===== src/rtl/palu_pkg.sv =====
// Shared types and the width-agnostic ALU datapath for palu_pipe.
// The compute function works on PALU_MAX_W bits and masks down to the caller's width.
package palu_pkg;

  localparam int PALU_MAX_W = 64;

  typedef enum logic [3:0] {
    OP_ADD  = 4'd0,
    OP_SUB  = 4'd1,
    OP_AND  = 4'd2,
    OP_OR   = 4'd3,
    OP_XOR  = 4'd4,
    OP_SLL  = 4'd5,
    OP_SRL  = 4'd6,
    OP_SRA  = 4'd7,
    OP_SLT  = 4'd8,
    OP_SLTU = 4'd9
  } palu_op_t;

  typedef struct packed {
    logic z;
    logic c;
    logic v;
  } palu_flags_t;

  typedef struct packed {
    palu_flags_t             f;
    logic [PALU_MAX_W-1:0]   r;
  } palu_res_t;

  // w is the live operand width (power of two, 4..PALU_MAX_W); bits above w are ignored.
  function automatic palu_res_t palu_compute(input logic [PALU_MAX_W-1:0] a_in,
                                             input logic [PALU_MAX_W-1:0] b_in,
                                             input palu_op_t op, input int w);
    logic [PALU_MAX_W-1:0] msk, a, b, as, bs, r;
    logic signed [PALU_MAX_W-1:0] sra_t;
    logic [PALU_MAX_W:0] sum;
    int sh;
    logic c, v;
    palu_res_t res;
    msk   = (w >= PALU_MAX_W) ? '1 : ((PALU_MAX_W'(1) << w) - PALU_MAX_W'(1));
    a     = a_in & msk;
    b     = b_in & msk;
    as    = a[w-1] ? (a | ~msk) : a;
    bs    = b[w-1] ? (b | ~msk) : b;
    sh    = 32'(b[$clog2(PALU_MAX_W)-1:0]) & (w - 1);
    sum   = '0;
    sra_t = '0;
    r     = '0;
    c     = 1'b0;
    v     = 1'b0;
    case (op)
      OP_ADD: begin
        sum = {1'b0, a} + {1'b0, b};
        r   = sum[PALU_MAX_W-1:0] & msk;
        c   = sum[w];
        v   = (a[w-1] == b[w-1]) && (r[w-1] != a[w-1]);
      end
      OP_SUB: begin
        // a + ~b + 1: carry out of bit w is the "no borrow" indication
        sum = {1'b0, a} + {1'b0, ~b & msk} + {{PALU_MAX_W{1'b0}}, 1'b1};
        r   = sum[PALU_MAX_W-1:0] & msk;
        c   = sum[w];
        v   = (a[w-1] != b[w-1]) && (r[w-1] != a[w-1]);
      end
      OP_AND:  r = a & b;
      OP_OR:   r = a | b;
      OP_XOR:  r = a ^ b;
      OP_SLL:  r = (a << sh) & msk;
      OP_SRL:  r = a >> sh;
      OP_SRA: begin
        sra_t = $signed(as) >>> sh;
        r     = sra_t & msk;
      end
      OP_SLT:  r[0] = $signed(as) < $signed(bs);
      OP_SLTU: r[0] = a < b;
      default: r = '0;
    endcase
    res.r = r;
    res.f = '{z: (r == '0), c: c, v: v};
    return res;
  endfunction

endpackage


===== src/rtl/palu_slice.sv =====
// One elastic register slice: loads whenever it is empty or its content moves on.
module palu_slice #(
  parameter int PW = 8
) (
  input  logic          clk,
  input  logic          rst,
  input  logic          up_valid_i,
  input  logic [PW-1:0] up_data_i,
  output logic          up_ready_o,
  output logic          dn_valid_o,
  output logic [PW-1:0] dn_data_o,
  input  logic          dn_ready_i
);

  logic          vld_q, vld_d;
  logic [PW-1:0] data_q, data_d;

  assign up_ready_o = !vld_q || dn_ready_i;

  always_comb begin
    vld_d  = vld_q;
    data_d = data_q;
    if (up_ready_o) begin
      vld_d = up_valid_i;
      if (up_valid_i) data_d = up_data_i;
    end
  end

  always_ff @(posedge clk or posedge rst) begin
    if (rst) begin
      vld_q  <= 1'b0;
      data_q <= '0;
    end else begin
      vld_q  <= vld_d;
      data_q <= data_d;
    end
  end

  assign dn_valid_o = vld_q;
  assign dn_data_o  = data_q;

endmodule


===== src/rtl/palu_pipe.sv =====
// Pipelined ALU: combinational compute on the accepted beat, then STAGES elastic slices.
// WIDTH must not exceed palu_pkg::PALU_MAX_W.
module palu_pipe
  import palu_pkg::*;
#(
  parameter int WIDTH  = 32,
  parameter int STAGES = 2,
  parameter int TAG_W  = 4
) (
  input  logic             clk,
  input  logic             rst,
  input  logic             in_valid,
  output logic             in_ready,
  input  logic [WIDTH-1:0] a,
  input  logic [WIDTH-1:0] b,
  input  palu_op_t         op,
  input  logic [TAG_W-1:0] in_tag,
  output logic             out_valid,
  input  logic             out_ready,
  output logic [WIDTH-1:0] r,
  output palu_flags_t      flags,
  output logic [TAG_W-1:0] out_tag
);

  localparam int PW = TAG_W + 3 + WIDTH;

  logic                     rdy_en_q;
  logic [STAGES:0]          vld_pipe;
  logic [STAGES:0][PW-1:0]  data_pipe;
  palu_res_t                res;
  logic                     unused_hi;

  // Holds in_ready low until the first clock edge after reset release.
  always_ff @(posedge clk or posedge rst) begin
    if (rst) rdy_en_q <= 1'b0;
    else     rdy_en_q <= 1'b1;
  end

  assign res          = palu_compute(PALU_MAX_W'(a), PALU_MAX_W'(b), op, WIDTH);
  assign vld_pipe[0]  = in_valid && rdy_en_q;
  assign data_pipe[0] = {in_tag, res.f, res.r[WIDTH-1:0]};

  if (WIDTH < PALU_MAX_W) begin : g_hi
    assign unused_hi = ^res.r[PALU_MAX_W-1:WIDTH];
  end else begin : g_nohi
    assign unused_hi = 1'b0;
  end

  // Ready travels back per stage in separate nets so the chain never loops through one vector.
  for (genvar k = 0; k < STAGES; k++) begin : g_stg
    logic up_rdy, dn_rdy;
    if (k == STAGES - 1) begin : g_last
      assign dn_rdy = out_ready;
    end else begin : g_mid
      assign dn_rdy = g_stg[k+1].up_rdy;
    end
    palu_slice #(.PW(PW)) u_slice (
      .clk       (clk),
      .rst       (rst),
      .up_valid_i(vld_pipe[k]),
      .up_data_i (data_pipe[k]),
      .up_ready_o(up_rdy),
      .dn_valid_o(vld_pipe[k+1]),
      .dn_data_o (data_pipe[k+1]),
      .dn_ready_i(dn_rdy)
    );
  end

  assign in_ready                = rdy_en_q && g_stg[0].up_rdy;
  assign out_valid               = vld_pipe[STAGES];
  assign {out_tag, flags, r}     = data_pipe[STAGES];

endmodule


===== config.mk =====
export PLATFORM = ihp-sg13g2
export DESIGN_NAME = palu_pipe
export DESIGN_NICKNAME = d
export VERILOG_FILES = /design/src/rtl/palu_pkg.sv /design/src/rtl/palu_slice.sv /design/src/rtl/palu_pipe.sv
export SDC_FILE = /design/constraint.sdc
export NUM_CORES = 1
export LEC_CHECK = 0
export BUFFER_PORTS_ARGS = -buffer_cell sg13g2_buf_4
export CORE_MARGIN = 20
export CORE_UTILIZATION = 55
export CTS_BUF_LIST = sg13g2_buf_8
export DETAILED_ROUTE_END_ITERATION = 8
export PLACE_DENSITY = 0.71
export SYNTH_ARGS = -nofsm -noshare
export SYNTH_HDL_FRONTEND = slang
export SYNTH_SLANG_ARGS = --single-unit

===== constraint.sdc =====
create_clock -name clk -period 8.8 [get_ports clk]
set_clock_uncertainty 0.2 [all_clocks]
set_input_delay 0.88 -clock clk [delete_from_list [all_inputs] [get_ports clk]]
set_output_delay 0.88 -clock clk [all_outputs]
set_load 0.05 [all_outputs]

* Word-level counts from Yosys, hierarchy flattened
Cells that the tools add are included.
** Storage, ports and cells
- Register bits :: 81
- Input bits :: 76
- Output and inout bits :: 41
- Word-level logic and storage cells :: 48
** Operators by class
- Add/sub/neg operators :: 3
- Magnitude comparators :: 2
- Equal/unequal tests :: 13
- Shift-type cells :: 3
- Multiplexer cells :: 6
- Bitwise gates (word level) :: 4
- Reductions and logical operators :: 12
** Operator list (count)
- 63-bit case mux with 8 select lines :: 1
- 64-bit 2-to-1 mux :: 2
- 32-bit by 32-bit adder with 33-bit output :: 2
- 64-bit zero test :: 1
- 64-bit < comparator :: 1
- 32-bit by 5-bit right shift with 64-bit output :: 1
- 64-bit by 5-bit >>> shifter with 32-bit output :: 1
- 33-bit by 1-bit adder with 33-bit output (second input constant) :: 1
- 32-bit AND :: 1
- 32-bit < comparator :: 1
- 32-bit inverter :: 1
- 32-bit bitwise OR :: 1
- 32-bit by 5-bit << shifter with 32-bit output :: 1
- 32-bit XOR :: 1
- 4-bit by 3-bit equality test with 1-bit output (second input constant) :: 4
- 1-bit case mux with 10 select lines :: 1
- 4-bit by 2-bit equality test with 1-bit output (second input constant) :: 2
- 4-bit equality test (second input constant) :: 2
- 4-bit by 1-bit equality test with 1-bit output (second input constant) :: 1
- 1-bit logical AND :: 4
- 4-bit zero test :: 1
- 1-bit case mux with 2 select lines :: 2
- 2-bit AND reduction :: 2
- 1-bit != test :: 3
- other kinds (3) :: 5

* Longest topological paths before layout
Gate-level depths: netlist (run 1).
- Depth after elaboration :: 6
- Mapped depth :: 24
- Gate-level depth less buffers :: 17

* By module
From an unflattened synthesis (run 1), not the netlist that was laid out.
** Unflattened totals
- Cell total of the unflattened synthesis :: 1611
- Area total of the unflattened synthesis :: 20703.2 um^2
** Modules (own cells, without submodules)
- palu_pipe :: times used 1, cells each 1437, area an instance 15136.6 um^2, sequential area each 49.0 um^2
- palu_slice :: times used 2, cells each 87, area an instance 2783.3 um^2, sequential area each 1959.6 um^2

* Least setup slack after synthesis (run 1)
Ideal clock, no wire load.
- Kind :: input to register
- Start point :: input b[0]
- End point :: register g_stg[0].u_slice.data_q[34]
- Setup time :: 0.129 ns
- Arrival :: 3.332 ns
- Required time :: 8.471 ns
- Path slack :: 5.139 ns
- Cell stages on the path :: 18
- Buffers on the path :: 4
- Path through :: buf_8 buf_8 buf_2 buf_1 mux4_1 mux4_1 nand2_1 nand4_1 a21oi_1 and4_1 nand4_1 nor4_1 nand4_1 nor4_1 nand4_1 nor4_1 nand4_1 o21ai_1
** On the way
- Longest elaborated chain between the ends :: 5
- Elaborated cells between the ends (all ways) :: 16
** RTL lines
- start, declared :: RTL line palu_pipe.sv:15 : input logic [WIDTH-1:0] b,
- 32-bit inverter :: RTL line palu_pkg.sv:61 : sum = {1'b0, a} + {1'b0, ~b & msk} + {{PALU_MAX_W{1'b0}}, 1'b1};
- 32-bit by 32-bit adder with 33-bit output :: RTL line palu_pkg.sv:61
- 33-bit by 1-bit adder with 33-bit output :: RTL line palu_pkg.sv:61
- 1-bit case mux with 10 select lines / 63-bit case mux with 8 select lines (equally long branches) :: RTL line palu_pkg.sv:52 : case (op)
- 64-bit zero test (*) :: RTL line palu_pkg.sv:80 : res.f = '{z: (r == '0), c: c, v: v};
- end signal, assigned :: RTL line palu_slice.sv:35 : data_q <= data_d;
- end, declared :: RTL line palu_slice.sv:16 : logic [PW-1:0] data_q, data_d;
Mark *: on every way between the ends. The rest lies on a longest branch, timed or not.
A chain may end at the register's enable or synchronous reset.

* Final worst setup path (run 1)
Ends and elaborated chain as after synthesis.

==> results_dict.tcl, run 1 <==
set metrics [dict create \
    syn_area_mm2 0.0214 \
    clock-sinks 81 \
    status "finished with violations" \
    fin_util_pct 60.0 \
    ir_worst_vdd_mv 2.08 \
    synth.largest_area_cell "dfrbpq_1" \
    ys_types 39 \
    vias 13300 \
    seqPwrFrac_pct 43.3 \
    antenna_left 0 \
    path_class "input port to register" \
    synth_top_area_share_pct 18.5 \
    syn_area_per_cell_um2 12.3 \
    synth_cells 1737 \
    dpl_cell_area_mm2 0.0223 \
    rsz0062_at_grt "no" \
    r2r_cells 15 \
    postCtsHoldBufs 0 \
    crit_required_ns 8.71 \
    yosys_most_used_dff "dfrbpq_1" \
    max_stage_delay_ns 0.32 \
    die_x_um 237 \
    cts_resized 0 \
    drt_iter0_drc 1229 \
    ys_seq_area_share_pct 18.5 \
    cp.arrival_ns 4.53 \
    fin_area_mm2 0.0228 \
    cts_tree "built" \
    ys_seq_elements 81 \
    path_buf_inv 5 \
    slew_viol_final 0 \
    gr-total-overflow 0 \
    crit-reg2reg-capture "g_stg[0].u_slice.dn_data_o[34]" \
    gp_congestion 0.669 \
    grt_pass1_vias 12800 \
    synth_commonest_cells "buf_1 (209), o21ai_1 (196), nand2_1 (184), a21oi_1 (147), nor2_1 (131)" \
    clkPwrFrac_pct 17.1 \
    drc 0 \
    worstPathCellList "buf_4 > buf_1 > buf_1 > buf_1 > buf_1 > mux4_1 > nor2_1 > nor3_1 > nor2_1 > o21ai_1 > a221oi_1 > and4_1 > nand4_1 > nor4_1 > nand4_1 > nor4_1 > nand4_1 > nor4_1 > nand4_1 > o21ai_1" \
    layout_min_cycle_time_ns 4.62 \
    r2r_start "g_stg[1].u_slice.dn_valid_o" \
    whs_path_depth 2 \
    area_growth_pct 6.34 \
    tightest_slew_ns 0.607 \
    timing.slew.headroom_pct 75.8 \
    crit_path_end_kind "register" \
    dp_slack_ns 4.03 \
    cp-start-kind "input port" \
    portBuffers 116 \
    hold_class "register to register" \
    htreeDepth 4 \
    rows 51 \
    report.final.hold_viol_count 0 \
    p_int_uw 994 \
    leakagePower_uw 1.06 \
    nets 1876 \
    grt_pass1_wl_um 90200 \
    cts_made_buffers 17 \
    postCtsSetupBuffers 0 \
    initial_utilization_pct 56.4 \
    synth.most_common_cell "buf_1" \
    synth_warnings 1 \
    vias_per_cell 7.36 \
    cts_buffer_depth 2 \
    insertion_delay_ns 0.23 \
    min_period_over_period_pct 52.6 \
    nWellTaps 0 \
    p_switching_uw 485 \
    holdPathEnd "g_stg[0].u_slice.dn_data_o[30]" \
    p_total_uw 1480 \
    grt_usage_pct 13.9 \
    wl_um 59600 \
    setup_ws_ns 4.18 \
    crit_fanout 8 \
    grt_max_degree 17 \
    drv_fanout 1 \
    cap_violations 0 \
    path_delay_family "simple AND/OR/NAND/NOR gates" \
    antenna_found_initial 0 \
    dp_hpwl_um 50000 \
    clk_pin_slew_ns 0.03 \
    violations "fanout limit" \
    core-area_mm2 0.0379 \
    pin_count 117 \
    root_buffer "buf_8" \
    comb_power_share_pct 39.7 \
    hold_path.startpoint "g_stg[0].u_slice.dn_data_o[30]" \
    power_density_mw_per_mm2 65.1 \
    rrSetupSlack_ns 5.76 \
    diodes 0 \
    die_area_mm2 0.0563 \
    die_y_um 237 \
    tns_ns 0 \
    synth_nets 1813 \
    finalSetupViolations 0 \
    routedWlPerCell_um 32.9 \
    drive_above_1_share_pct 8.49 \
    dr.pass1.iters 5 \
    ys_top_cells_by_area "dfrbpq_1 (19%), mux2_1 (11%), o21ai_1 (8.3%), mux4_1 (7.1%), buf_1 (7.1%)" \
    max_freq_mhz 216 \
    sw_frac_of_total_pct 32.8 \
    cp_slowest_cell "mux4_1" \
]
## power by group through the flow
stage	Clock (µW)	Combinational [µW]	Sequential [µW]
final	253	587	641
after detailed placement	0	577	647
after global routing	272	626	648
after CTS	256	579	642
after floorplan	0	433	634
after global placement	0	572	644
## metal layers
layer / wire length [µm] / track usage, % / up-vias
Metal1: - / - / 6310
Metal3: 27600 / 23.0 / 819
Metal2: 25800 / 32.5 / 6188
Metal4: 5930 / 0.997 / 26
Metal5: 227 / 0.0499 / -
## flip-flops by register name, indices dropped and copies added (netlist names)
register and flops:
g_stg.u_slice.dn_data_o 78, rdy_en_q 1, g_stg.u_slice.dn_valid_o 2
## kinds of logic after synthesis
kind of cell	count (synthesis)	synth area share [%]
multiplexers	165	17.7
AO/OA/AOI/OAI	467	22.2
other	1	0.0339
AND/OR/NAND/NOR	648	26.3
buffers and inverters	326	11.9
XOR/XNOR	49	3.32
flip-flops	81	18.5
## placed cells by master, fill, tap and decap left out, types with 31 or more instances in the layout
cell type / instances
a21oi_1: 147
a221oi_1: 62
a22oi_1: 31
and2_1: 48
buf_1: 190
buf_4: 116
dfrbpq_1: 81
inv_1: 76
mux2_1: 125
mux4_1: 40
nand2_1: 184
nand2b_1: 47
nand3_1: 60
nor2_1: 131
nor3_1: 56
o21ai_1: 196
xnor2_1: 31
## stage by stage
stage               instances  hold slack (ns)
floorplan                1737           0.0605
global placement         1781           0.0725
detailed placement       1781           0.0760
CTS                      1813           0.0850
global route             1813           0.0943
finish                   1813           0.0825
## worst min-delay path: stages (launching register included)
cell	delay, ns
dfrbpq_1	0.18
nand2_1	0.04
o21ai_1	0.04
## area by class of cell
cell class,instances,area [µm²]
tie cells,1,7.26
flip-flops and latches,81,3970
clock inverters,15,81.6
repair buffers,306,3060
fillers,2164,15200
clock buffers,17,401
multi-input cells,1329,14900
inverters,64,354
## worst max path at each step
stage               startpoint                        endpoint  slack [ns]  depth (start not counted)
CTS                       b[0]  g_stg[0].u_slice.dn_data_o[34]        4.28                         20
detailed placement        b[0]  g_stg[0].u_slice.dn_data_o[34]        4.03                         21
global route              a[1]  g_stg[0].u_slice.dn_data_o[34]        3.93                         19
finish                    b[0]  g_stg[0].u_slice.dn_data_o[34]        4.18                         20
floorplan                 b[0]  g_stg[0].u_slice.dn_data_o[34]        5.14                         18
global placement          b[0]  g_stg[0].u_slice.dn_data_o[34]        4.15                         20
(Power assumes the default switching activity.)
==> run 2: changes to the inputs <==
clock period = 4.79 ns   (was 8.8 ns; I/O delays follow)
==> results_dict.tcl, run 2 (same netlist as run 1, synthesis figures left out) <==
set metrics [dict create \
    wl_metal2_um 26500 \
    crit_required_ns 4.71 \
    grt_max_degree 17 \
    grt_pass1_vias 12700 \
    grt_usage_pct 13.7 \
    insertion_delay_ns 0.24 \
    path_class "input port to register" \
    root_buffer "buf_8" \
    status "finished with violations" \
    cts_tree "built" \
    leakagePower_uw 1.05 \
    tightest_slew_ns 0.555 \
    portBuffers 116 \
    postCtsHoldBufs 0 \
    initial_utilization_pct 56.4 \
    antenna_left 0 \
    routedWlPerCell_um 32.6 \
    cts_resized 0 \
    grt_pass1_wl_um 89100 \
    cp-start-kind "input port" \
    crit_path_end_kind "register" \
    drt_iter0_drc 1067 \
    cap_violations 0 \
    diodes 0 \
    cp.arrival_ns 4.00 \
    slew_viol_final 0 \
    largest_reg_flops 78 \
    dr.pass1.iters 5 \
    pin_count 117 \
    drv_fanout 1 \
    whs_ns 0.0846 \
    tns_ns 0 \
    cts_buffer_depth 2 \
    rows 51 \
    nets 1877 \
    min_period_over_period_pct 85.2 \
    hold_class "register to register" \
    metal3_length_um 27300 \
    dr.max_layer_used "Metal5" \
    die_area_mm2 0.0563 \
    vias_per_cell 7.39 \
    dp_slack_ns 0.575 \
    area_growth_pct 6.39 \
    clk_pin_slew_ns 0.03 \
    violations "fanout limit" \
    dp_hpwl_um 49400 \
    gr-total-overflow 0 \
    antenna_found_initial 0 \
    core-area_mm2 0.0379 \
    finalSetupViolations 0 \
    report.final.hold_viol_count 0 \
    wl_metal4_um 5060 \
    wl_um 59100 \
    max_freq_mhz 245 \
    die_y_um 237 \
    crit_fanout 8 \
    htreeDepth 4 \
    nWellTaps 0 \
    vias 13400 \
    drive_above_1_share_pct 8.60 \
    setup_ws_ns 0.707 \
    timing.slew.headroom_pct 77.9 \
    rsz0062_at_grt "no" \
    gp_congestion 0.654 \
    final_common_cell "o21ai_1" \
    postCtsSetupBuffers 0 \
    final_cell_mix "o21ai_1 (196), buf_1 (189), nand2_1 (184), a21oi_1 (147), nor2_1 (131)" \
    power_density_mw_per_mm2 119 \
    cts_made_buffers 17 \
    clock-sinks 81 \
    die_x_um 237 \
    layout_min_cycle_time_ns 4.08 \
    ir_worst_vdd_mv 4.45 \
    drc 0 \
]
==> run 2: changes by cell type in the layout (fill, tap and decap cells not counted), sizes merged <==
cell / change
buf: +1
==> run 2: area by class of cell <==
cell class / instances / area [µm²]
tie cells: 1 / 7.26
clock inverters: 15 / 81.6
flip-flops and latches: 81 / 3970
inverters: 64 / 354
multi-input cells: 1329 / 14900
repair buffers: 307 / 3070
fillers: 2216 / 15200
clock buffers: 17 / 401
==> run 2: critical path, stage by stage <==
cell and delay (ns):
buf_4 0.08, buf_1 0.17, inv_2 0.08, o21ai_1 0.16, a221oi_1 0.28, nand4_1 0.14, nand3_1 0.29, a21o_2 0.25
a221oi_1 0.34, nor4_2 0.13, o21ai_1 0.20, a221oi_1 0.19, nor4_1 0.32, nor4_1 0.14, nor3_2 0.17, and2_2 0.17
a21oi_2 0.06, a221oi_1 0.23, a21o_1 0.12
==> run 2: through the flow <==
step                      total power, µW  cell area (µm²)  utilization, %  cells
after floorplan                      1960            21400               -   1737
after global placement               2230            22300            58.7   1782
after detailed placement             2250            22300            58.7   1782
after CTS                            2710            22800            60.0   1814
after global routing                 2840            22800            60.0   1814
final                                2710            22800            60.0   1814
==> run 2: where the power goes <==
part | switching [µW] | internal (µW) | total (µW)
registers | 54.6 | 1120 | 1180
logic | 640 | 437 | 1080
clock network | 189 | 268 | 457
total | 883 | 1830 | 2710
==> run 2: final timing paths <==
check	startpoint	endpoint	slack, ns	cells after the start
min in group asynchronous	rst	g_stg[1].u_slice.dn_data_o[35]	0.33	2
min	g_stg[1].u_slice.dn_data_o[17]	g_stg[1].u_slice.dn_data_o[17]	0.08	2
max in group asynchronous	rst	g_stg[0].u_slice.dn_data_o[28]	2.93	7
min reg2reg	g_stg[1].u_slice.dn_data_o[17]	g_stg[1].u_slice.dn_data_o[17]	0.08	2
max reg2reg	g_stg[0].u_slice.dn_valid_o	g_stg[0].u_slice.dn_data_o[34]	1.77	15
max	a[1]	g_stg[0].u_slice.dn_data_o[32]	0.71	19
==> run 2: layer usage <==
layer / GRT usage, % / vias up
Metal1: - / 6310
Metal2: 32.3 / 6230
Metal3: 22.7 / 833
Metal4: 0.756 / 30
Metal5: 0 / -
==> run 3: changes to the inputs <==
SYNTH_HIERARCHICAL = 1   (was unset)
==> results_dict.tcl, run 3 <==
set metrics [dict create \
    status "finished with violations" \
    violations "fanout limit" \
    root_buffer "buf_8" \
    r2r_cells 7 \
    final_common_cell "buf_1" \
    cts_made_buffers 17 \
    cts_tree "built" \
    path_class "input port to register" \
    whs_path_depth 1 \
    gr-total-overflow 0 \
    hold_class "register to register" \
    n_fill_cell 2022 \
    nets 1774 \
    wl_um 54100 \
    rsz0062_at_grt "no" \
    diodes 0 \
    hold_path.startpoint "g_stg[0].u_slice/dn_data_o[16]" \
    drt_iter0_drc 997 \
    synth_comb_area_leader "simple AND/OR/NAND/NOR gates" \
    crit-reg2reg-capture "g_stg[0].u_slice/dn_data_o[31]" \
    synthSimpleGateAreaFrac_pct 26.8 \
    drv_fanout 1 \
    antenna_left 0 \
    tns_ns 0 \
    drive_above_1_share_pct 8.42 \
    clock-sinks 81 \
    dpl_cell_area_mm2 0.0219 \
    htreeDepth 4 \
    synth_commonest_cells "buf_1 (191), nand2_1 (162), mux2_1 (160), o21ai_1 (154), nor2_1 (129)" \
    postCtsHoldBufs 0 \
    antenna_found_initial 0 \
    syn_area_mm2 0.0207 \
    grt_pass1_wl_um 81800 \
    portBuffers 116 \
    ys_seq_area_share_pct 19.2 \
    core-area_mm2 0.0366 \
    ys_types 37 \
    ys_top_cells_by_area "dfrbpq_1 (19%), mux2_1 (14%), mux4_1 (8.8%), o21ai_1 (6.7%), buf_1 (6.7%)" \
    ir_worst_vdd_mv 6.66 \
    cp-start-kind "input port" \
    die_y_um 234 \
    crit_path_end_kind "register" \
    ys_seq_elements 81 \
    crit_fanout 8 \
    min_period_over_period_pct 87.2 \
    multiInputGateArea_mm2 0.0147 \
    insertion_delay_ns 0.23 \
    r2r_start "g_stg[1].u_slice/dn_valid_o" \
    ff_latch_area_mm2 0.00397 \
    synth_nets 1687 \
    dp_hpwl_um 45400 \
    vias_per_cell 7.21 \
    grt_pass1_vias 11700 \
    crit_required_ns 4.70 \
    grt_max_degree 17 \
    grt_usage_pct 12.8 \
    final_cells 1711 \
    pin_count 117 \
    placed_cells 1679 \
    cap_violations 0 \
    nWellTaps 0 \
    timing.slew.headroom_pct 67.1 \
    holdPathEnd "g_stg[0].u_slice/dn_data_o[16]" \
    die_area_mm2 0.0548 \
    report.final.hold_viol_count 0 \
    rows 50 \
    syn_area_per_cell_um2 12.9 \
    synth_cells 1611 \
    dr.pass1.iters 5 \
    routedWlPerCell_um 31.6 \
    largest_reg_flops 78 \
    rrSetupSlack_ns 3.17 \
    layout_min_cycle_time_ns 4.18 \
    synthMuxAreaShare_pct 22.9 \
    synth.most_common_cell "buf_1" \
    synthXorXnorAreaFrac_pct 3.15 \
    drc 0 \
    synth.largest_area_cell "dfrbpq_1" \
    slew_viol_final 0 \
    tightest_slew_ns 0.825 \
    final_cell_mix "buf_1 (172), nand2_1 (162), mux2_1 (160), o21ai_1 (154), nor2_1 (129)" \
    clk_pin_slew_ns 0.03 \
    cts_buffer_depth 2 \
    vias 12300 \
    fin_area_mm2 0.0223 \
    gp_congestion 0.611 \
    cp.arrival_ns 4.09 \
    synth_compound_area_share_pct 18.1 \
    synth_warnings 5 \
    initial_utilization_pct 56.6 \
    power_density_mw_per_mm2 121 \
    synth_top_area_share_pct 19.2 \
    finalSetupViolations 0 \
    leakagePower_uw 1.00 \
    area_growth_pct 7.91 \
    cts_resized 0 \
    die_x_um 234 \
    max_freq_mhz 239 \
    yosys_most_used_dff "dfrbpq_1" \
    postCtsSetupBuffers 0 \
]
run 3: cells by family (layout without fill, tap and decap cells):
family / Yosys count / after routing
buf+inv: 270 / 370
compound gates: 372 / 372
flops: 81 / 81
simple gates: 634 / 634
xor+xnor: 45 / 45
mux: 208 / 208
other cells: 1 / 1
run 3: metal layers:
metal | wire (µm) | global-route usage (%)
Metal2 | 24300 | 30.7
Metal3 | 25000 | 20.8
Metal4 | 4480 | 0.663
Metal5 | 298 | 0.0759
run 3: worst max-delay path: stages:
cell     delay, ns
buf_4         0.09
buf_2         0.15
buf_1         0.28
buf_1         0.37
mux4_1        0.33
mux2_1        0.15
mux4_1        0.21
and2_1        0.09
or4_1         0.24
nor4_1        0.16
nand4_1       0.15
nor4_1        0.16
nand4_1       0.15
nor4_1        0.30
nand4_1       0.18
or4_1         0.21
or4_1         0.20
nor4_2        0.09
mux2_1        0.11
run 3: stage by stage:
step	power, µW	worst slack (ns)	hold slack [ns]	utilization, %
after floorplan	1950	1.19	0.0929	-
after global placement	2260	0.508	0.0990	59.8
after detailed placement	2270	0.400	0.111	59.8
after CTS	2710	0.634	0.116	61.1
after global routing	2830	0.224	0.124	61.1
final	2710	0.611	0.114	61.1
run 3: cell type report:
class                           count  share of cell area [%]
Clock buffer                       17                    1.79
Tie cell                            1                  0.0325
Sequential cell                    81                    17.8
Timing Repair Buffer              291                    13.2
Clock inverter                     15                   0.365
Multi-Input combinational cell   1259                    65.7
Inverter                           47                    1.15
run 3: worst max-delay path by stage:
stage	startpoint	end	slack (ns)
after floorplan	b[0]	g_stg[0].u_slice/dn_data_o[34]	1.19
after global placement	b[2]	g_stg[0].u_slice/dn_data_o[34]	0.51
after detailed placement	b[2]	g_stg[0].u_slice/dn_data_o[34]	0.40
after CTS	b[2]	g_stg[0].u_slice/dn_data_o[34]	0.63
after global routing	b[2]	g_stg[0].u_slice/dn_data_o[34]	0.22
final	b[0]	g_stg[0].u_slice/dn_data_o[34]	0.61
run 3: report_power, final:
part | internal [µW] | total, µW | switching [µW]
combinational | 464 | 1080 | 614
sequential | 1130 | 1190 | 59.6
clock | 267 | 440 | 172
